This design was run with a modified .lib file in place of the original IHP SG13G2 PDK's. Gate delays, capacitances and power were changed (see the excerpt below), so these are not the results of the original IHP SG13G2. The PDK's .lef, .gds and wire RC files are unchanged.

--- config.mk ---
export PLATFORM = ihp-sg13g2
export DESIGN_NAME = ml_input_deserializer_flat
export DESIGN_NICKNAME = d
export VERILOG_FILES = /design/src/rtl/ml_input_deserializer_if.sv /design/src/rtl/ml_input_deserializer.sv /design/src/flat_wrapper.sv
export SDC_FILE = /design/constraint.sdc
export NUM_CORES = 1
export LEC_CHECK = 0
export ABC_AREA = 0
export BUFFER_PORTS_ARGS = -buffer_cell sg13g2_buf_2
export CAP_MARGIN = 20
export CELL_PAD_IN_SITES_DETAIL_PLACEMENT = 1
export CELL_PAD_IN_SITES_GLOBAL_PLACEMENT = 2
export CORE_ASPECT_RATIO = 1.75
export CORE_MARGIN = 22
export CORE_UTILIZATION = 51
export CTS_CLUSTER_SIZE = 7
export DETAILED_ROUTE_END_ITERATION = 8
export LIB_FILES = /design/modified/sg13g2_stdcell_typ_1p20V_25C.lib
export PLACE_DENSITY = 0.86
export SYNTH_ARGS = -nofsm -noshare
export SYNTH_HDL_FRONTEND = slang
export SYNTH_SLANG_ARGS = --single-unit
--- constraint.sdc ---
create_clock -name i_clk -period 5.58 [get_ports i_clk]
set_clock_uncertainty 0.2 [all_clocks]
set_input_delay 1.116 -clock i_clk [delete_from_list [all_inputs] [get_ports i_clk]]
set_output_delay 1.116 -clock i_clk [all_outputs]
set_load 0.005 [all_outputs]
--- src/rtl/ml_input_deserializer_if.sv ---
// Handshake bundle between the serial bit source, the deserializer and the detector core.
// The slave modport is the deserializer side; the master modport is the stream source and word sink.
interface ml_input_deserializer_if #(
    parameter int DATA_WIDTH = 8,
    parameter int DEPTH      = 16
);
    logic                    i_rx_vld;
    logic                    i_rx_bit;
    logic                    o_rx_rdy;
    logic                    o_word_vld;
    logic [DATA_WIDTH-1:0]   o_word_data;
    logic                    o_word_last;
    logic                    i_word_rdy;
    logic [$clog2(DEPTH):0]  o_fifo_cnt;

    modport slave (
        input  i_rx_vld,
        input  i_rx_bit,
        output o_rx_rdy,
        output o_word_vld,
        output o_word_data,
        output o_word_last,
        input  i_word_rdy,
        output o_fifo_cnt
    );

    modport master (
        output i_rx_vld,
        output i_rx_bit,
        input  o_rx_rdy,
        input  o_word_vld,
        input  o_word_data,
        input  o_word_last,
        output i_word_rdy,
        input  o_fifo_cnt
    );
endinterface

--- src/rtl/ml_input_deserializer.sv ---
// Packs an LSB-first serial bit stream into words, tags frame ends and buffers them
// in a first-word-fall-through FIFO toward the detector core. DATA_WIDTH must be at least 2.
module ml_input_deserializer #(
    parameter int DATA_WIDTH  = 8,
    parameter int DEPTH       = 16,
    parameter int FRAME_WORDS = 4
) (
    input  logic                  i_clk,
    input  logic                  i_reset,
    ml_input_deserializer_if.slave bus
);
    localparam int AW = $clog2(DEPTH);
    localparam int CW = AW + 1;
    localparam int BW = (DATA_WIDTH > 1) ? $clog2(DATA_WIDTH) : 1;
    localparam int FW = (FRAME_WORDS > 1) ? $clog2(FRAME_WORDS) : 1;
    localparam logic [BW-1:0] BIT_LAST   = BW'(DATA_WIDTH - 1);
    localparam logic [FW-1:0] FRAME_LAST = FW'(FRAME_WORDS - 1);
    localparam logic [CW-1:0] COUNT_FULL = CW'(DEPTH);

    logic [BW-1:0]         bit_cnt;
    logic [FW-1:0]         fw_cnt;
    logic [DATA_WIDTH-1:0] shift_reg;
    logic [DATA_WIDTH:0]   mem [DEPTH];
    logic [AW-1:0]         wr_ptr;
    logic [AW-1:0]         rd_ptr;
    logic [CW-1:0]         count;

    logic                  last_bit;
    logic                  rx_rdy;
    logic                  accept;
    logic                  push;
    logic                  pop;
    logic [DATA_WIDTH-1:0] word_in;

    // Only the word-completing bit is ever held back, and only by registered fullness.
    always_comb begin
        last_bit = (bit_cnt == BIT_LAST);
        rx_rdy   = ~(last_bit & (count == COUNT_FULL));
        accept   = bus.i_rx_vld & rx_rdy;
        push     = accept & last_bit;
        pop      = (count != '0) & bus.i_word_rdy;
        word_in  = {bus.i_rx_bit, shift_reg[DATA_WIDTH-1:1]};
    end

    always_ff @(posedge i_clk or posedge i_reset) begin
        if (i_reset) begin
            bit_cnt   <= '0;
            fw_cnt    <= '0;
            shift_reg <= '0;
        end else if (accept) begin
            shift_reg <= {bus.i_rx_bit, shift_reg[DATA_WIDTH-1:1]};
            bit_cnt   <= last_bit ? '0 : bit_cnt + BW'(1);
            if (push) begin
                fw_cnt <= (fw_cnt == FRAME_LAST) ? '0 : fw_cnt + FW'(1);
            end
        end
    end

    always_ff @(posedge i_clk or posedge i_reset) begin
        if (i_reset) begin
            for (int i = 0; i < DEPTH; i++) begin
                mem[i] <= '0;
            end
        end else if (push) begin
            mem[wr_ptr] <= {(fw_cnt == FRAME_LAST), word_in};
        end
    end

    // Simultaneous push and pop leave the occupancy unchanged.
    always_ff @(posedge i_clk or posedge i_reset) begin
        if (i_reset) begin
            wr_ptr <= '0;
            rd_ptr <= '0;
            count  <= '0;
        end else begin
            if (push) begin
                wr_ptr <= wr_ptr + AW'(1);
            end
            if (pop) begin
                rd_ptr <= rd_ptr + AW'(1);
            end
            if (push & ~pop) begin
                count <= count + CW'(1);
            end else if (pop & ~push) begin
                count <= count - CW'(1);
            end
        end
    end

    assign bus.o_rx_rdy    = rx_rdy;
    assign bus.o_word_vld  = (count != '0);
    assign bus.o_word_data = mem[rd_ptr][DATA_WIDTH-1:0];
    assign bus.o_word_last = mem[rd_ptr][DATA_WIDTH];
    assign bus.o_fifo_cnt  = count;
endmodule

--- src/flat_wrapper.sv ---
// flat-port wrapper written by rule: the top's interface ports become plain ports
module ml_input_deserializer_flat 
#(
    parameter int DATA_WIDTH  = 8,
    parameter int DEPTH       = 16,
    parameter int FRAME_WORDS = 4
)
  (i_clk, i_reset, bus_i_rx_vld, bus_i_rx_bit, bus_o_rx_rdy, bus_o_word_vld, bus_o_word_data, bus_o_word_last, bus_i_word_rdy, bus_o_fifo_cnt);
  ml_input_deserializer_if #(.DATA_WIDTH(DATA_WIDTH), .DEPTH(DEPTH)) bus_i ();
  input  logic i_clk;
  input  logic i_reset;
  input wire logic [$bits(bus_i.i_rx_vld)-1:0] bus_i_rx_vld;
  input wire logic [$bits(bus_i.i_rx_bit)-1:0] bus_i_rx_bit;
  output wire logic [$bits(bus_i.o_rx_rdy)-1:0] bus_o_rx_rdy;
  output wire logic [$bits(bus_i.o_word_vld)-1:0] bus_o_word_vld;
  output wire logic [$bits(bus_i.o_word_data)-1:0] bus_o_word_data;
  output wire logic [$bits(bus_i.o_word_last)-1:0] bus_o_word_last;
  input wire logic [$bits(bus_i.i_word_rdy)-1:0] bus_i_word_rdy;
  output wire logic [$bits(bus_i.o_fifo_cnt)-1:0] bus_o_fifo_cnt;
  assign bus_i.i_rx_vld = bus_i_rx_vld;
  assign bus_i.i_rx_bit = bus_i_rx_bit;
  assign bus_o_rx_rdy = bus_i.o_rx_rdy;
  assign bus_o_word_vld = bus_i.o_word_vld;
  assign bus_o_word_data = bus_i.o_word_data;
  assign bus_o_word_last = bus_i.o_word_last;
  assign bus_i.i_word_rdy = bus_i_word_rdy;
  assign bus_o_fifo_cnt = bus_i.o_fifo_cnt;
  ml_input_deserializer #(.DATA_WIDTH(DATA_WIDTH), .DEPTH(DEPTH), .FRAME_WORDS(FRAME_WORDS)) u_core (.i_clk(i_clk), .i_reset(i_reset), .bus(bus_i));
endmodule
--- ihp-sg13g2_excerpts/config.mk ---
# From ihp-sg13g2/config.mk (excerpt)
# A value set with ?= is a default, which the design's own settings replace.
export DONT_USE_CELLS += \
sg13g2_lgcp_1 \
sg13g2_sighold \
sg13g2_slgcp_1 \
sg13g2_dfrbp_2
export MIN_ROUTING_LAYER    ?= Metal2
export MAX_ROUTING_LAYER    ?= Metal5
--- ihp-sg13g2_excerpts/tech.lef ---
# From ihp-sg13g2/lef/sg13g2_tech.lef (excerpt)
LAYER Metal2
  TYPE ROUTING ;
  DIRECTION VERTICAL ;
  PITCH 0.48 ;
  WIDTH 0.20 ;
END Metal2
LAYER Metal3
  TYPE ROUTING ;
  DIRECTION HORIZONTAL ;
  PITCH 0.42 ;
  WIDTH 0.20 ;
END Metal3
LAYER Metal4
  TYPE ROUTING ;
  DIRECTION VERTICAL ;
  PITCH 0.48 ;
  WIDTH 0.20 ;
END Metal4
LAYER Metal5
  TYPE ROUTING ;
  DIRECTION HORIZONTAL ;
  PITCH 0.42 ;
  WIDTH 0.20 ;
END Metal5
# From ihp-sg13g2/lef/sg13g2_stdcell.lef (excerpt)
SITE CoreSite
  CLASS CORE ;
  SIZE 0.48 BY 3.78 ;
END CoreSite
--- ihp-sg13g2_excerpts/setRC.tcl ---
# From ihp-sg13g2/setRC.tcl (excerpt)
# Resistance in kohm and capacitance in pF, per um of wire. Final timing uses extracted values instead.
set_layer_rc -layer Metal2 -resistance 2.53519E-03 -capacitance 1.69121E-04
set_layer_rc -layer Metal3 -resistance 1.54329E-03 -capacitance 1.82832E-04
set_layer_rc -layer Metal4 -resistance 6.31424E-04 -capacitance 1.66454E-04
set_layer_rc -layer Metal5 -resistance 6.84051E-04 -capacitance 8.57431E-05
set_wire_rc -signal -resistance 2.07259E-03 -capacitance 1.73072E-04
set_wire_rc -clock -resistance 2.48603E-03 -capacitance 1.44812E-04
--- ihp-sg13g2_excerpts/modified/cells.lib ---
/* Modified .lib (not the original IHP SG13G2 values) */
/* An excerpt, not the whole library; the values are the modified ones that the flow read. Cells:
   for some kinds of gate, the type with the most instances after synthesis of run 1. It also covers
   part of the worst setup path after synthesis of run 1. Some of that path's arcs have their delay
   table, with only the index points near the path's slews and loads. Of an arc's conditions, only
   those that set its delay on the path are kept. Further tables are examples, with their first few
   index points only. Everything else is left out. */
/* /design/modified/sg13g2_stdcell_typ_1p20V_25C.lib (modified) */
library (sg13g2_stdcell_typ_1p20V_25C) {
  delay_model : table_lookup;
  capacitive_load_unit (1,pf);
  leakage_power_unit : "1pW";
  time_unit : "1ns";
  voltage_unit : "1V";
  input_threshold_pct_fall : 50;
  input_threshold_pct_rise : 50;
  nom_voltage : 1.2;
  output_threshold_pct_fall : 50;
  output_threshold_pct_rise : 50;
  slew_lower_threshold_pct_fall : 20;
  slew_lower_threshold_pct_rise : 20;
  slew_upper_threshold_pct_fall : 80;
  slew_upper_threshold_pct_rise : 80;
  power_lut_template (POWER_7x7ds1) {
    variable_1 : input_transition_time;
    variable_2 : total_output_net_capacitance;
  }
  lu_table_template (TIMING_DELAY_7x7ds1) {
    variable_1 : input_net_transition;
    variable_2 : total_output_net_capacitance;
  }
  power_lut_template (passive_POWER_7x1ds1) {
    variable_1 : input_transition_time;
  }
  cell (sg13g2_a21o_1) {
    area : 12.7008;
    pin (X) {
      direction : "output";
      function : "((A1*A2)+B1)";
      max_capacitance : 0.3;
      timing () {
        related_pin : "B1";
        timing_sense : positive_unate;
        timing_type : combinational;
        when : "(A1 * !A2)";
        cell_fall (TIMING_DELAY_7x7ds1) {
          index_1 ("0.0186, 0.0966");
          index_2 ("0.001, 0.0234");
          values ( \
            "0.0558869, 0.0959469", \
            "0.075981, 0.116272" \
          );
        }
      }
    }
    pin (A1) {
      direction : "input";
      capacitance : 0.00277193;
      rise_capacitance : 0.00276418;
      fall_capacitance : 0.00277969;
    }
    pin (A2) {
      direction : "input";
      capacitance : 0.00286349;
      rise_capacitance : 0.00290842;
      fall_capacitance : 0.00281855;
    }
    pin (B1) {
      direction : "input";
      capacitance : 0.00268426;
      rise_capacitance : 0.00274988;
      fall_capacitance : 0.00261866;
    }
  }
  cell (sg13g2_a22oi_1) {
    area : 10.8486;
    cell_leakage_power : 215.241;
    pin (Y) {
      direction : "output";
      function : "!((A1*A2)+(B1*B2))";
      max_capacitance : 0.3;
    }
    pin (A1) {
      direction : "input";
      capacitance : 0.00316568;
      rise_capacitance : 0.00314218;
      fall_capacitance : 0.00318918;
    }
    pin (A2) {
      direction : "input";
      capacitance : 0.0031576;
      rise_capacitance : 0.00321;
      fall_capacitance : 0.00310522;
    }
    pin (B1) {
      direction : "input";
      capacitance : 0.00309863;
      rise_capacitance : 0.00323855;
      fall_capacitance : 0.00295871;
    }
    pin (B2) {
      direction : "input";
      capacitance : 0.0030757;
      rise_capacitance : 0.00314037;
      fall_capacitance : 0.00301104;
    }
  }
  cell (sg13g2_and3_1) {
    area : 12.7008;
    cell_leakage_power : 211.193;
    pin (X) {
      direction : "output";
      function : "(A*B*C)";
      max_capacitance : 0.3;
      timing () {
        related_pin : "A";
        timing_sense : positive_unate;
        timing_type : combinational;
        cell_rise (TIMING_DELAY_7x7ds1) {
          index_1 ("0.0186, 0.0966, 0.174");
          index_2 ("0.001, 0.0234");
          values ( \
            "0.0746173, 0.137372", \
            "0.101011, 0.164189", \
            "0.120225, 0.184677" \
          );
        }
      }
    }
    pin (A) {
      direction : "input";
      capacitance : 0.00299215;
      rise_capacitance : 0.00298375;
      fall_capacitance : 0.00300054;
    }
    pin (B) {
      direction : "input";
      capacitance : 0.002967;
      rise_capacitance : 0.00301671;
      fall_capacitance : 0.0029173;
    }
    pin (C) {
      direction : "input";
      capacitance : 0.00297653;
      rise_capacitance : 0.0030404;
      fall_capacitance : 0.00291265;
    }
  }
  cell (sg13g2_buf_1) {
    area : 7.2576;
    cell_leakage_power : 134.587;
    pin (X) {
      direction : "output";
      function : "A";
      max_capacitance : 0.3;
      internal_power () {
        related_pin : "A";
        rise_power (POWER_7x7ds1) {
          index_1 ("0.0186, 0.0966, 0.174");
          index_2 ("0.001, 0.0234");
          values ( \
            "0.00468582, 0.00502202", \
            "0.0044633, 0.00473887", \
            "0.00449445, 0.00469661" \
          );
        }
      }
    }
    pin (A) {
      direction : "input";
      capacitance : 0.00208232;
      rise_capacitance : 0.00210931;
      fall_capacitance : 0.00205533;
    }
  }
  cell (sg13g2_buf_2) {
    area : 9.072;
    pin (X) {
      direction : "output";
      function : "A";
      max_capacitance : 0.6;
      timing () {
        related_pin : "A";
        timing_sense : positive_unate;
        timing_type : combinational;
        cell_rise (TIMING_DELAY_7x7ds1) {
          index_1 ("0.0966, 0.174");
          index_2 ("0.001, 0.0468");
          values ( \
            "0.067326, 0.118601", \
            "0.0847678, 0.137109" \
          );
        }
      }
    }
    pin (A) {
      direction : "input";
      capacitance : 0.00240972;
      rise_capacitance : 0.00244996;
      fall_capacitance : 0.00236948;
    }
  }
  cell (sg13g2_dfrbpq_1) {
    area : 48.9888;
    cell_leakage_power : 597.304;
    pin (Q) {
      direction : "output";
      function : "IQ";
      max_capacitance : 0.3;
      timing () {
        related_pin : "CLK";
        timing_sense : non_unate;
        timing_type : rising_edge;
        cell_rise (TIMING_DELAY_7x7ds1) {
          index_1 ("0.0186, 0.0966");
          index_2 ("0.001, 0.0234");
          values ( \
            "0.103166, 0.146227", \
            "0.127963, 0.171403" \
          );
        }
      }
    }
    pin (CLK) {
      direction : "input";
      capacitance : 0.00340671;
      rise_capacitance : 0.0036523;
      fall_capacitance : 0.00312018;
      internal_power () {
        rise_power (passive_POWER_7x1ds1) {
          index_1 ("0.0186, 0.0966");
          values ( \
            "0.00651761, 0.00628969" \
          );
        }
      }
    }
    pin (D) {
      direction : "input";
      capacitance : 0.00174613;
      rise_capacitance : 0.00173372;
      fall_capacitance : 0.00175856;
    }
    pin (RESET_B) {
      direction : "input";
      capacitance : 0.00625659;
      rise_capacitance : 0.00626881;
      fall_capacitance : 0.00624641;
    }
    ff (IQ,IQN) {
      clear : "RESET_B'";
      clocked_on : "CLK";
      next_state : "D";
    }
  }
  cell (sg13g2_inv_1) {
    area : 5.4432;
    cell_leakage_power : 104.585;
    pin (Y) {
      direction : "output";
      function : "!(A)";
      max_capacitance : 0.3;
      timing () {
        related_pin : "A";
        timing_sense : negative_unate;
        timing_type : combinational;
        cell_rise (TIMING_DELAY_7x7ds1) {
          index_1 ("0.0186, 0.0966, 0.174");
          index_2 ("0.001, 0.0234, 0.039");
          values ( \
            "0.0156292, 0.0645216, 0.0973841", \
            "0.0302734, 0.096808, 0.13098", \
            "0.0375891, 0.122383, 0.16054" \
          );
        }
      }
    }
    pin (A) {
      direction : "input";
      capacitance : 0.00249468;
      rise_capacitance : 0.0025397;
      fall_capacitance : 0.00244967;
    }
  }
  cell (sg13g2_mux2_1) {
    area : 18.144;
    cell_leakage_power : 458.191;
    pin (X) {
      direction : "output";
      function : "(!S*A0)+(S*A1)";
      max_capacitance : 0.3;
      timing () {
        related_pin : "S";
        timing_sense : negative_unate;
        timing_type : combinational;
        when : "(A0 * !A1)";
        cell_fall (TIMING_DELAY_7x7ds1) {
          index_1 ("0.0186, 0.0966");
          index_2 ("0.001, 0.0234, 0.039");
          values ( \
            "0.0831642, 0.12281, 0.144487", \
            "0.103195, 0.142798, 0.164548" \
          );
        }
      }
      internal_power () {
        related_pin : "S";
        rise_power (POWER_7x7ds1) {
          index_1 ("0.0186, 0.0966, 0.174");
          index_2 ("0.001, 0.0234");
          values ( \
            "0.00553683, 0.005769", \
            "0.00548111, 0.00570151", \
            "0.00546208, 0.00563929" \
          );
        }
      }
    }
    pin (A0) {
      direction : "input";
      capacitance : 0.00241908;
      rise_capacitance : 0.00245602;
      fall_capacitance : 0.00238213;
    }
    pin (A1) {
      direction : "input";
      capacitance : 0.00250961;
      rise_capacitance : 0.0025464;
      fall_capacitance : 0.00247282;
    }
    pin (S) {
      direction : "input";
      capacitance : 0.00439377;
      rise_capacitance : 0.00443403;
      fall_capacitance : 0.00435351;
    }
  }
  cell (sg13g2_nand2_1) {
    area : 7.2576;
    cell_leakage_power : 155.179;
    pin (Y) {
      direction : "output";
      function : "!(A*B)";
      max_capacitance : 0.3;
    }
    pin (A) {
      direction : "input";
      capacitance : 0.00268391;
      rise_capacitance : 0.00272271;
      fall_capacitance : 0.00264512;
    }
    pin (B) {
      direction : "input";
      capacitance : 0.00276965;
      rise_capacitance : 0.00287931;
      fall_capacitance : 0.00265999;
    }
  }
  cell (sg13g2_nand4_1) {
    area : 10.8864;
    pin (Y) {
      direction : "output";
      function : "!(A*B*C*D)";
      max_capacitance : 0.3;
      timing () {
        related_pin : "D";
        timing_sense : negative_unate;
        timing_type : combinational;
        cell_fall (TIMING_DELAY_7x7ds1) {
          index_1 ("0.0186, 0.0966");
          index_2 ("0.001, 0.0234");
          values ( \
            "0.0655355, 0.206103", \
            "0.0859473, 0.229088" \
          );
        }
      }
    }
    pin (A) {
      direction : "input";
      capacitance : 0.00267006;
      rise_capacitance : 0.0026993;
      fall_capacitance : 0.00264081;
    }
    pin (B) {
      direction : "input";
      capacitance : 0.00279962;
      rise_capacitance : 0.00288949;
      fall_capacitance : 0.00270973;
    }
    pin (C) {
      direction : "input";
      capacitance : 0.00281704;
      rise_capacitance : 0.00291873;
      fall_capacitance : 0.00271534;
    }
    pin (D) {
      direction : "input";
      capacitance : 0.00278939;
      rise_capacitance : 0.00290278;
      fall_capacitance : 0.002676;
    }
  }
  cell (sg13g2_nor2_1) {
    area : 7.2576;
    cell_leakage_power : 98.679;
    pin (Y) {
      direction : "output";
      function : "!(A+B)";
      max_capacitance : 0.3;
    }
    pin (A) {
      direction : "input";
      capacitance : 0.00285824;
      rise_capacitance : 0.00283145;
      fall_capacitance : 0.00288503;
    }
    pin (B) {
      direction : "input";
      capacitance : 0.00274392;
      rise_capacitance : 0.0028132;
      fall_capacitance : 0.00267462;
    }
  }
  cell (sg13g2_nor4_1) {
    area : 10.8864;
    pin (Y) {
      direction : "output";
      function : "!(A+B+C+D)";
      max_capacitance : 0.3;
      timing () {
        related_pin : "C";
        timing_sense : negative_unate;
        timing_type : combinational;
        cell_rise (TIMING_DELAY_7x7ds1) {
          index_1 ("0.0186, 0.0966");
          index_2 ("0.001, 0.0234");
          values ( \
            "0.0947025, 0.353612", \
            "0.117919, 0.378675" \
          );
        }
      }
    }
    pin (A) {
      direction : "input";
      capacitance : 0.00280754;
      rise_capacitance : 0.00277526;
      fall_capacitance : 0.00283982;
    }
    pin (B) {
      direction : "input";
      capacitance : 0.00282282;
      rise_capacitance : 0.00281424;
      fall_capacitance : 0.00283139;
    }
    pin (C) {
      direction : "input";
      capacitance : 0.00279399;
      rise_capacitance : 0.002807;
      fall_capacitance : 0.00278097;
    }
    pin (D) {
      direction : "input";
      capacitance : 0.00266263;
      rise_capacitance : 0.00274899;
      fall_capacitance : 0.00257629;
    }
  }
  cell (sg13g2_o21ai_1) {
    area : 9.072;
    cell_leakage_power : 143.103;
    pin (Y) {
      direction : "output";
      function : "!((A1+A2)*B1)";
      max_capacitance : 0.3;
      timing () {
        related_pin : "A1";
        timing_sense : negative_unate;
        timing_type : combinational;
        cell_rise (TIMING_DELAY_7x7ds1) {
          index_1 ("0.0186, 0.0966, 0.174");
          index_2 ("0.001, 0.0234");
          values ( \
            "0.0521364, 0.174429", \
            "0.0743717, 0.199705", \
            "0.0888295, 0.221337" \
          );
        }
      }
    }
    pin (A1) {
      direction : "input";
      capacitance : 0.0034727;
      rise_capacitance : 0.00356811;
      fall_capacitance : 0.00337729;
    }
    pin (A2) {
      direction : "input";
      capacitance : 0.00344082;
      rise_capacitance : 0.00363337;
      fall_capacitance : 0.00324827;
    }
    pin (B1) {
      direction : "input";
      capacitance : 0.00330592;
      rise_capacitance : 0.00339861;
      fall_capacitance : 0.00321323;
    }
  }
  cell (sg13g2_or3_1) {
    area : 12.7008;
    cell_leakage_power : 120.704;
    pin (X) {
      direction : "output";
      function : "(A+B+C)";
      max_capacitance : 0.3;
      timing () {
        related_pin : "A";
        timing_sense : positive_unate;
        timing_type : combinational;
        cell_rise (TIMING_DELAY_7x7ds1) {
          index_1 ("0.0186, 0.0966");
          index_2 ("0.001, 0.0234");
          values ( \
            "0.0451895, 0.0925379", \
            "0.0738094, 0.121434" \
          );
        }
      }
    }
    pin (A) {
      direction : "input";
      capacitance : 0.002698;
      rise_capacitance : 0.002709;
      fall_capacitance : 0.00268701;
    }
    pin (B) {
      direction : "input";
      capacitance : 0.00262874;
      rise_capacitance : 0.00266696;
      fall_capacitance : 0.00259052;
    }
    pin (C) {
      direction : "input";
      capacitance : 0.0024992;
      rise_capacitance : 0.00259937;
      fall_capacitance : 0.00239905;
    }
  }
  cell (sg13g2_xnor2_1) {
    area : 14.5152;
    cell_leakage_power : 284.36;
    pin (Y) {
      direction : "output";
      function : "!(A^B)";
      max_capacitance : 0.3;
      timing () {
        related_pin : "A";
        timing_sense : non_unate;
        timing_type : combinational;
        cell_rise (TIMING_DELAY_7x7ds1) {
          index_1 ("0.0186, 0.0966");
          index_2 ("0.001, 0.0234");
          values ( \
            "0.0429729, 0.147268", \
            "0.0647309, 0.172681" \
          );
        }
      }
    }
    pin (A) {
      direction : "input";
      capacitance : 0.0047223;
      rise_capacitance : 0.00475018;
      fall_capacitance : 0.00469442;
    }
    pin (B) {
      direction : "input";
      capacitance : 0.00427418;
      rise_capacitance : 0.00429207;
      fall_capacitance : 0.00425629;
    }
  }
}
The following results are with the modified .lib, not the original.
======== Use of the excerpt's cells after synthesis of run 1 ========
instances and area
  library cell      count  area of all instances (um2)
  dfrbpq_1          169    8279.1
  mux2_1            156    2830.5
  buf_1             31     225.0
  a22oi_1           15     162.7
  xnor2_1           14     203.2
  nand2_1           14     101.6
  buf_2             13     117.9
  nor2_1            10     72.6
  nand4_1           7      76.2
  inv_1             6      32.7
  and3_1            5      63.5
  nor4_1            5      54.4
  o21ai_1           5      45.4
  a21o_1            3      38.1
  or3_1             1      12.7
  other types (17)  104    2153.7
  all cells         558    14469.3

======== Slew, load and delay along the worst setup path after synthesis of run 1 ========
No wires, ideal clock.
launch
  path type ............................... input-to-reg
  arrival at the input port ............... 1.1160 ns
arcs
  library cell  arc    edges       slew at the input (ns)  load (pF)  arc delay (ns)
  nand4_1       D->Y   rise->fall  0.0000                  0.0024     0.0692
  buf_2         A->X   fall->fall  0.0542                  0.0314     0.0856
  a21o_1        B1->X  fall->fall  0.0435                  0.0033     0.0664
  buf_4         A->X   fall->fall  0.0177                  0.0232     0.0558
  nor4_1        C->Y   fall->rise  0.0234                  0.0024     0.1129
  buf_2         A->X   rise->rise  0.1033                  0.0399     0.1125
  mux2_1        S->X   rise->fall  0.0660                  0.0018     0.0967
at the end point
  arrival ................................. 1.7150 ns
  data required time ...................... 5.3024 ns
  setup slack ............................. 3.5874 ns

The following results are with the modified .lib, not the original.
==> reports/qor.txt, run 1 <==
Outcome -> finished, violations left
Violated checks -> negative hold slack, max-fanout violations
Maximum buffer depth of the clock tree -> 3
Predominant post-synthesis flop cell -> dfrbpq_1
Wirelength per Cell -> 41.0 um
FP Rows -> 58
Clk sinks -> 169
Signed area change from the synthesized netlist to the final layout -> 14.6%
Library cell contributing the largest single delay on the critical path -> buf_1
Global-route wire length before repair -> 42.5 mm
Final worst path period need -> 2.78 ns
Fin Setup TNS -> 0 ns
Total number of yosys warnings -> 1
Reg2reg start -> u_core.bit_cnt[2]
Antenna cells -> 0
Post-synthesis sequential area ratio -> 57.2%
Transition at the pin with the smallest max-transition slack -> 0.440 ns
Clock-pin transition on the worst setup and hold timing paths -> 0.02 ns
Remaining antenna violation count after routing -> 0
Ranking of synthesized cells by instance count -> dfrbpq_1 (169), mux2_1 (156), mux4_1 (33)
Top-count cell post-synth -> dfrbpq_1
Die Area -> 45700 um^2
Max FFs per register -> 144
Most Frequent Cell on Critical Path -> buf_1
Aggregate routed wire length -> 28.0 mm
Synth top area share -> 57.2%
Number of library cell types mapped by synthesis -> 32
CP Capture Type -> output pin
Tapcell count -> 0
Data arrival, critical path -> 1.46 ns
CTS root buf -> buf_8
Crit-path max FO -> 8
Largest voltage drop on the vdd net -> 2.66 mV
Fraction of layout instances using a drive strength above 1 -> 12.2%
Final slew viol count -> 0
Instance area at placement -> 14600 um^2
Synth Area per Inst -> 25.9 um^2
Gate power share -> 23.3%
Vias per cell -> 7.46
Class of the most critical hold timing path -> flip-flop to flip-flop
Drt first pass iters -> 5
Destination of the critical timing path -> bus_o_word_data[7]
Launching instance or port of the critical path -> u_core.rd_ptr[1]
Number of setup violations in the final report -> 0
Mapped Area -> 14500 um^2
Sequential share of power -> 41.5%
RSZ-0062 raised after global routing -> false
Via count -> 5096
Fin nets -> 681
GR Util All Layers -> 8.39%
Data required time of the critical path -> 4.26 ns
Critical register-to-register path endpoint -> u_core.mem[50]
Critical path class -> flip-flop to output pin
Post-synth top area cell -> dfrbpq_1
Maximum number of pins on one net before global-route repair -> 17
Die H -> 267 um
Clock Latency Late Sink -> 0.25 ns
Number of DRC violations after detailed-routing iteration 0 -> 245
HPWL Detailed -> 19.8 mm
Switching part of the total -> 29.1%
Syn Inst Count -> 558
Count of pins on the block boundary -> 21
Element type at the critical path start -> flip-flop
Core Area -> 27900 um^2
TritonCTS buffer count -> 49
Leak -> 1400 nW
Setup bufs post-CTS -> 0
Count of hold buffers inserted by post-cts repair -> 24
Synthesized netlist net count -> 563
Max Clock Freq -> 360 MHz
Count of buffers from port buffering -> 20
Number of synthesized register bits -> 169
Worst slew margin relative to its limit -> 82.5%
Max-cap check violation count -> 0
Switching power of the nets -> 962 uW
Final standard cell area without fillers -> 16600 um^2
Power density of the placed cells -> 199 nW/um^2
Depth of the worst register-to-register path -> 7
Synth area leaders -> dfrbpq_1 (57%), mux2_1 (20%), mux4_1 (8.7%), buf_8 (1.6%), buf_1 (1.6%)
Post_cts resized -> 0
Number of global-route vias before repair -> 5441
Die span in x -> 171 um
Number of levels the H-tree was split into -> 5
Weighted congestion at the end of routability-driven global placement -> 0.488
Worst Hold Slack -> -0.00213 ns
Cell-internal power -> 2.34 mW
CTS tree -> done
Drc violations -> 0
Period utilisation layout -> 49.8%
Starting density of the core -> 51.9%
Clock group share of total power -> 35.2%
Reg-to-reg slack, setup -> 4.13 ns
Number of max-fanout violations in the final report -> 1
Number of antenna violations at the first check in global routing -> 0
Total gr overflow -> 0
Count of final hold-check violations -> 11
Slowest cell delay on critical path -> 0.20 ns
Ordered cell list for the critical path -> buf_1 -> buf_1 -> buf_1 -> buf_1 -> buf_1 -> mux4_1 -> a22oi_1 -> nand2_1 -> buf_2
[placed cells by master (no fill, tap or decap), drive strengths merged]
cell,count
a21o,3
a21oi,8
a221oi,3
a22oi,15
and2,5
and3,5
buf,161
dfrbpq,169
dlygate4sd3,24
inv,6
mux2,157
mux4,33
nand2,15
nand2b,8
nand3,10
nand4,7
nor2,10
nor2b,9
nor3,8
nor4,5
o21ai,5
or2,2
or3,1
xnor2,14
[per-layer routing]
metal	up-vias	wire (um)	part of all wire (%)	track usage, %
Metal2	2580	16700	60	23.7
Metal4	0	738	2.6	0.245
Metal5	-	0	0	0
Metal3	74	10500	38	11.0
Metal1	2442	-	-	-
[power by group through the flow]
stage	combinational, mW	clock, mW	sequential [mW]
5_1_grt	0.834	1.22	1.39
4_1_cts	0.773	1.16	1.37
3_3_place_gp	0.702	0	1.36
3_5_place_dp	0.724	0	1.37
2_1_floorplan	0.591	0	1.29
6_report	0.771	1.16	1.37
[metrics by stage]
step / power [mW] / utilization (%) / cells / setup WS (ns)
after floorplan: 1.88 / - / 558 / 1.59
after global placement: 2.06 / 52.2 / 601 / 3.06
after detailed placement: 2.10 / 52.2 / 601 / 3.06
after CTS: 3.31 / 59.5 / 683 / 2.79
after global routing: 3.45 / 59.5 / 683 / 2.68
final: 3.31 / 59.5 / 683 / 2.80
[cell type report]
| cell class | count | area [um^2] |
|---|---|---|
| fillers | 1516 | 11300 |
| repair buffers | 127 | 1180 |
| multi-input cells | 323 | 5460 |
| flip-flops and latches | 169 | 8280 |
| inverters | 6 | 32.7 |
| clock buffers | 58 | 1630 |
[worst max-delay path: cells and delay by family, from the launching register on]
kind	cells	cell delay, ns
simple gates	1	0.06
mux	1	0.10
buf+inv	6	0.85
flops	1	0.16
compound gates	1	0.07
[logic make-up after synthesis]
family          after synthesis  share of synthesized area [%]
simple gates                 85                           5.40
mux                         190                           28.4
buf+inv                      66                           5.04
compound gates               34                           2.54
xor+xnor                     14                           1.40
flops                       169                           57.2
[worst min path at each step]
stage	slack (ns)	cells past startpoint	to	start
after floorplan	-0.03	2	u_core.bit_cnt[1]	u_core.bit_cnt[1]
after global placement	-0.02	2	u_core.bit_cnt[1]	u_core.bit_cnt[1]
after global routing	0.004	1	u_core.mem[0]	u_core.shift_reg[1]
after CTS	0.00004	1	u_core.mem[80]	u_core.mem[80]
final	-0.002	1	u_core.mem[28]	u_core.mem[28]
after detailed placement	-0.009	2	u_core.bit_cnt[1]	u_core.bit_cnt[1]
(Power assumes the default switching activity.)
==> inputs of run 2 (changes only) <==
Settings changed: CORE_UTILIZATION 51 to 47, PLACE_DENSITY 0.86 to 0.8.
Clock period 5.58 ns to 2.6 ns, I/O delays scaled along.
The following results are with the modified .lib, not the original.
==> run 2 against run 1 <==
  * The run still ends with negative hold slack, max-fanout violations unresolved
  * Sequential share of layout area decreased by 0.71 points
  * Die area rose by 6.7%
  * Final cell count grew 2.2%
  * Combinational power rose by 130%
  * Core utilization decreased by 4.4 points
==> reports/qor.txt, run 2 (same netlist as run 1, synthesis figures left out) <==
CP Capture Type -> output pin (unchanged)
Number of antenna violations at the first check in global routing -> 0 (unchanged)
HPWL Detailed -> 20.1 mm (was 19.8 mm)
Sum of Metal4 wire segment lengths after detailed routing -> 777 um (was 738 um)
Count of final hold-check violations -> 13 (was 11)
Aggregate routed wire length -> 27.9 mm (was 28.0 mm)
Fin Setup TNS -> 0 ns (unchanged)
Fin nets -> 696 (was 681)
Signed area change from the synthesized netlist to the final layout -> 16.3% (was 14.6%)
Number of setup violations in the final report -> 0 (unchanged)
Data arrival, critical path -> 1.20 ns (was 1.46 ns)
Total gr overflow -> 0 (unchanged)
Tapcell count -> 0 (unchanged)
Vias per cell -> 7.36 (was 7.46)
Die H -> 276 um (was 267 um)
Clock Latency Late Sink -> 0.24 ns (was 0.25 ns)
Clk sinks -> 169 (unchanged)
Reg-to-reg slack, setup -> 1.11 ns (was 4.13 ns)
Core Area -> 30500 um^2 (was 27900 um^2)
Class of the most critical hold timing path -> flip-flop to flip-flop (unchanged)
Switching part of the total -> 28.8% (was 29.1%)
CTS root buf -> buf_8 (unchanged)
Max Clock Freq -> 520 MHz
Die span in x -> 177 um (was 171 um)
Most Frequent Cell on Critical Path -> buf_1 (unchanged)
Count of buffers from port buffering -> 20 (unchanged)
Core occupancy in the finished layout -> 55.1% (was 59.5%)
Outcome -> finished, violations left (unchanged)
Starting density of the core -> 47.4% (was 51.9%)
Number of DRC violations after detailed-routing iteration 0 -> 284 (was 245)
Worst-case setup margin in the final layout -> 0.676 ns (was 2.80 ns)
Critical path class -> flip-flop to output pin (unchanged)
Commonest cells after routing, fill and taps aside -> dfrbpq_1 (169), mux2_1 (156), buf_1 (84), dlygate4sd3_1 (38) (was dfrbpq_1 (169), mux2_1 (156), buf_1 (83), mux4_1 (33), buf_8 (33))
Leak -> 1710 nW (was 1400 nW)
TritonCTS buffer count -> 49 (unchanged)
Worst Hold Slack -> -0.00317 ns (was -0.00213 ns)
FP Rows -> 61 (was 58)
Crit-path max FO -> 8 (unchanged)
Clock-pin transition on the worst setup and hold timing paths -> 0.02 ns (about the same)
Switching power of the nets -> 2.06 mW (was 962 uW)
Metal2 layer wirelength in the final routing -> 16.9 mm (was 16.7 mm)
RSZ-0062 raised after global routing -> false (unchanged)
Count of pins on the block boundary -> 21 (unchanged)
Max FFs per register -> 144 (unchanged)
Library cell contributing the largest single delay on the critical path -> dfrbpq_1 (was buf_1)
Drc violations -> 0 (unchanged)
Ordered cell list for the critical path -> buf_1 -> buf_1 -> mux4_1 -> a22oi_1 -> nand2_1 -> buf_2 (was buf_1 -> buf_1 -> buf_1 -> buf_1 -> buf_1 -> mux4_1 -> a22oi_1 -> nand2_1 -> buf_2)
Weighted congestion at the end of routability-driven global placement -> 0.483 (was 0.488)
Setup bufs post-CTS -> 0 (unchanged)
Element type at the critical path start -> flip-flop (unchanged)
Die Area -> 48800 um^2 (was 45700 um^2)
Slowest cell delay on critical path -> 0.23 ns (was 0.20 ns)
Maximum buffer depth of the clock tree -> 3 (unchanged)
Number of levels the H-tree was split into -> 5 (unchanged)
Period utilisation layout -> 74.0%
Kind of cell adding the most delay to the critical path -> buffers and inverters (unchanged)
Metal3 wirelength from detailed routing -> 10.3 mm (was 10.5 mm)
Drt first pass iters -> 4 (was 5)
Fraction of layout instances using a drive strength above 1 -> 12.0% (was 12.2%)
Number of global-route vias before repair -> 5509 (was 5441)
Wirelength per Cell -> 40.0 um (was 41.0 um)
Violated checks -> negative hold slack, max-fanout violations (unchanged)
Final slew viol count -> 0 (unchanged)
WP buf/inv -> 3 (was 6)
Clock group share of total power -> 34.7% (was 35.2%)
GR Util All Layers -> 7.95% (was 8.39%)
Transition at the pin with the smallest max-transition slack -> 0.516 ns (was 0.440 ns)
Power density of the placed cells -> 426 nW/um^2 (was 199 nW/um^2)
Total Power Consumption -> 7.17 mW (was 3.31 mW)
Worst-case setup slack after placement -> 0.720 ns (was 3.06 ns)
Data required time of the critical path -> 1.88 ns (was 4.26 ns)
Most common library cell in the layout ignoring fill and taps -> dfrbpq_1 (unchanged)
CTS tree -> done (unchanged)
Global-route wire length before repair -> 43.2 mm (was 42.5 mm)
Number of max-fanout violations in the final report -> 1 (unchanged)
Cell-internal power -> 5.10 mW (was 2.34 mW)
Max-cap check violation count -> 0 (unchanged)
Largest voltage drop on the vdd net -> 4.33 mV (was 2.66 mV)
Via count -> 5140 (was 5096)
Antenna cells -> 0 (unchanged)
Final worst path period need -> 1.92 ns
Remaining antenna violation count after routing -> 0 (unchanged)
Worst slew margin relative to its limit -> 79.4% (was 82.5%)
Maximum number of pins on one net before global-route repair -> 17 (unchanged)
Gate power share -> 24.9% (was 23.3%)
Sequential share of power -> 40.4% (was 41.5%)
[run 2: cell count changes in the layout (fill, tap and decap cells not counted), sizes merged]
cell,delta
buf,+1
dlygate4sd3,+14
[run 2: path summary, 6_finish.rpt]
check,startpoint,endpoint,cells past startpoint
min,u_core.mem[135],u_core.mem[135],1
min in group asynchronous,i_reset,u_core.shift_reg[7],2
max in group asynchronous,i_reset,u_core.mem[121],5
min reg2reg,u_core.mem[135],u_core.mem[135],1
max reg2reg,u_core.bus.o_fifo_cnt[1],u_core.mem[27],6
max,u_core.rd_ptr[1],bus_o_word_data[6],6
[run 2: routing by layer]
metal / part of all wire [%] / track usage [%] / vias up
Metal4: 2.8 / 0.322 / 2
Metal2: 60 / 22.9 / 2545
Metal3: 37 / 10.1 / 101
Metal5: 0.011 / 0 / -
Metal1: - / - / 2492
[run 2: what timing repair did]
item,4_1_cts,5_1_grt
hold buffers,38,0
gates resized for setup,0,0
hold endpoints to repair,38,0
endpoints found under the setup margin,0,0
[run 2: power by group through the flow]
stage          Sequential, mW  Clock [mW]  Combinational [mW]
4_1_cts                  2.89        2.50                1.80
3_3_place_gp             2.89           0                1.56
6_report                 2.90        2.49                1.78
3_5_place_dp             2.92           0                1.61
2_1_floorplan            2.75           0                1.27
5_1_grt                  2.95        2.62                1.94
[run 2: stage by stage]
step | cell area [um^2] | std cells
6_report | 16800 | 698
4_1_cts | 16800 | 698
3_3_place_gp | 14600 | 602
2_1_floorplan | 14500 | 558
3_5_place_dp | 14600 | 602
5_1_grt | 16800 | 698
[run 2: layout make-up]
class	count	area [um^2]
timing repair buffer	142	1410
fill	1723	13700
inverter	6	34.5
clock buffer	58	1630
sequential	169	8280
multi-input combinational	323	5460
==> inputs of run 3 (changes only) <==
Settings changed: CORE_UTILIZATION 47 to 43, PLACE_DENSITY 0.8 to 0.77.
Clock period 2.6 ns to 1.5 ns, I/O delays scaled along.
The following results are with the modified .lib, not the original.
==> run 3 against run 2 <==
  * The flow still finishes with violations (negative hold slack, max-fanout violations)
  * Critical path depth unchanged
  * Register-to-register slack got worse by 0.83 ns
  * Sequential share of layout area fell by 0.59 points
  * Critical path type unchanged
  * Via count increased by 2.0%
  * Routed wire length rose by 6.2%
  * Setup slack got worse by 0.60 ns
  * Clock-buffer cell count is the same
  * First-iteration DRC count is 13% lower
  * Largest power group unchanged
  * Sequential power up 73%
  * Combinational power rose by 81%
==> reports/qor.txt, run 3 (same netlist as run 1, synthesis figures left out) <==
Number of max-fanout violations in the final report -> 1 (unchanged)
Instance count on the critical path -> 6 (unchanged)
Max Clock Freq -> 704 MHz
WP buf/inv -> 3 (unchanged)
Clock-pin transition on the worst setup and hold timing paths -> 0.02 ns (about the same)
Number of levels the H-tree was split into -> 5 (unchanged)
Clk sinks -> 169 (unchanged)
Die span in x -> 183 um (was 177 um)
Fin Setup TNS -> 0 ns (unchanged)
Max FFs per register -> 144 (unchanged)
Power density of the placed cells -> 740 nW/um^2 (was 426 nW/um^2)
Violated checks -> negative hold slack, max-fanout violations (unchanged)
Most common library cell in the layout ignoring fill and taps -> dfrbpq_1 (unchanged)
Maximum buffer depth of the clock tree -> 3 (unchanged)
Area of the multi-input gates -> 5520 um^2 (was 5460 um^2)
Maximum number of pins on one net before global-route repair -> 17 (unchanged)
Number of DRC violations after detailed-routing iteration 0 -> 247 (was 284)
Total Power Consumption -> 12.6 mW (was 7.17 mW)
Gate power share -> 25.5% (was 24.9%)
Drc violations -> 0 (unchanged)
CTS tree -> done (unchanged)
Fin nets -> 709 (was 696)
Vias per cell -> 7.37 (was 7.36)
Final worst path period need -> 1.42 ns
Max-cap check violation count -> 0 (unchanged)
Core Area -> 33400 um^2 (was 30500 um^2)
Sequential share of power -> 39.8% (was 40.4%)
Number of filler instances in the final layout -> 1965 (was 1723)
Outcome -> finished, violations left (unchanged)
Element type at the critical path start -> flip-flop (unchanged)
Tapcell count -> 0 (unchanged)
Antenna cells -> 0 (unchanged)
Number of setup violations in the final report -> 0 (unchanged)
FP Rows -> 64 (was 61)
Via count -> 5241 (was 5140)
Transition at the pin with the smallest max-transition slack -> 0.229 ns (was 0.516 ns)
Number of global-route vias before repair -> 5624 (was 5509)
Die H -> 287 um (was 276 um)
Drt first pass iters -> 4 (unchanged)
Fraction of layout instances using a drive strength above 1 -> 17.4% (was 12.0%)
Final standard cell area without fillers -> 17000 um^2 (was 16800 um^2)
TritonCTS buffer count -> 49 (unchanged)
Final slew viol count -> 0 (unchanged)
Instance area at placement -> 14900 um^2 (was 14600 um^2)
Library cell contributing the largest single delay on the critical path -> dfrbpq_2 (was dfrbpq_1)
Count of buffers from port buffering -> 20 (unchanged)
Aggregate routed wire length -> 29.7 mm (was 27.9 mm)
Number of antenna violations at the first check in global routing -> 0 (unchanged)
Leak -> 2030 nW (was 1710 nW)
Period utilisation layout -> 94.7%
Largest voltage drop on the vdd net -> 8.51 mV (was 4.33 mV)
Signed area change from the synthesized netlist to the final layout -> 17.8% (was 16.3%)
Starting density of the core -> 43.3% (was 47.4%)
Wirelength per Cell -> 41.7 um (was 40.0 um)
CP Capture Type -> output pin (unchanged)
Clock group share of total power -> 34.7% (about the same)
Count of final hold-check violations -> 11 (was 13)
Data required time of the critical path -> 1.00 ns (was 1.88 ns)
Cell-internal power -> 8.89 mW (was 5.10 mW)
GR Util All Layers -> 7.79% (was 7.95%)
Kind of cell adding the most delay to the critical path -> buffers and inverters (unchanged)
Critical path class -> flip-flop to output pin (unchanged)
Remaining antenna violation count after routing -> 0 (unchanged)
Switching part of the total -> 29.5% (was 28.8%)
Worst slew margin relative to its limit -> 90.9% (was 79.4%)
Crit-path max FO -> 6 (was 8)
WHS Path Cells -> 1 (unchanged)
Total gr overflow -> 0 (unchanged)
Weighted congestion at the end of routability-driven global placement -> 0.478 (was 0.483)
CTS root buf -> buf_8 (unchanged)
Global-route wire length before repair -> 44.7 mm (was 43.2 mm)
Ordered cell list for the critical path -> buf_1 -> buf_4 -> mux4_1 -> a22oi_1 -> nand2_2 -> buf_2 (was buf_1 -> buf_1 -> mux4_1 -> a22oi_1 -> nand2_1 -> buf_2)
Clock Latency Late Sink -> 0.25 ns (was 0.24 ns)
Count of pins on the block boundary -> 21 (unchanged)
Worst Hold Slack -> -0.00282 ns (was -0.00317 ns)
Slowest cell delay on critical path -> 0.13 ns (was 0.23 ns)
Depth of the worst register-to-register path -> 6 (unchanged)
Data arrival, critical path -> 0.92 ns (was 1.20 ns)
Sequential cell area -> 8290 um^2 (was 8280 um^2)
Class of the most critical hold timing path -> flip-flop to flip-flop (unchanged)
HPWL Detailed -> 21.0 mm (was 20.1 mm)
Switching power of the nets -> 3.73 mW (was 2.06 mW)
Die Area -> 52400 um^2 (was 48800 um^2)
Commonest cells after routing, fill and taps aside -> dfrbpq_1 (165), mux2_1 (156), buf_1 (84), buf_8 (39), mux4_1 (33) (was dfrbpq_1 (169), mux2_1 (156), buf_1 (84), dlygate4sd3_1 (38))
-- run 3: cell count changes in the layout (fill, tap and decap cells not counted), moves of 2 or more --
cell | previous run | this run
nand2_1 | 14 | 12
nor4_2 | 0 | 3
dfrbpq_2 | 0 | 4
buf_2 | 20 | 32
buf_8 | 33 | 39
nand2_2 | 1 | 3
nor4_1 | 5 | 2
dfrbpq_1 | 169 | 165
buf_4 | 9 | 18
dlygate4sd3_1 | 38 | 24
-- run 3: path summary, 6_finish.rpt --
| path | startpoint | slack (ns) | to |
|---|---|---|---|
| max | u_core.rd_ptr[1] | 0.08 | bus_o_word_data[4] |
| min | u_core.mem[108] | -0.003 | u_core.mem[108] |
| max reg2reg | u_core.bus.o_fifo_cnt[4] | 0.28 | u_core.mem[139] |
| min reg2reg | u_core.mem[108] | -0.003 | u_core.mem[108] |
| max in group asynchronous | i_reset | 0.69 | u_core.mem[93] |
| min in group asynchronous | i_reset | 0.09 | u_core.mem[50] |
-- run 3: layout make-up --
cell class | count | area share (%)
Clock buffer | 58 | 9.59
Inverter | 6 | 0.224
Multi-Input combinational cell | 323 | 32.4
Sequential cell | 169 | 48.6
Timing Repair Buffer | 155 | 9.18
-- run 3: per-layer routing --
layer   up-vias  GRT usage (%)  wire length (um)  share of wire (%)
Metal1     2511              -                 -                  -
Metal2     2603           22.6             17900                 60
Metal3      125           9.87             10900                 37
Metal4        2          0.287               840                2.8
Metal5        -              0                12              0.040
-- run 3: what timing repair did --
action,in CTS,in global routing
hold endpoints to repair,25,0
setup buffers,0,2
gates resized for setup,8,19
pin swaps,0,1
hold buffers,24,0
endpoints found under the setup margin,8,10
-- run 3: power by group through the flow --
stage | Sequential [mW] | Combinational, mW | Clock [mW]
2_1_floorplan | 4.77 | 2.20 | 0
3_3_place_gp | 5.01 | 2.83 | 0
3_5_place_dp | 5.06 | 2.91 | 0
4_1_cts | 5.03 | 3.15 | 4.41
5_1_grt | 5.12 | 3.49 | 4.61
6_report | 5.03 | 3.22 | 4.37
-- run 3: metrics by stage --
step	worst slack, ns	util, %	std cells
after global routing	-0.00114	51.0	711
final	0.0791	51.0	711
after CTS	0.000936	50.6	709
after global placement	0.121	44.5	627
after floorplan	0.217	-	558
after detailed placement	0.0842	44.5	627
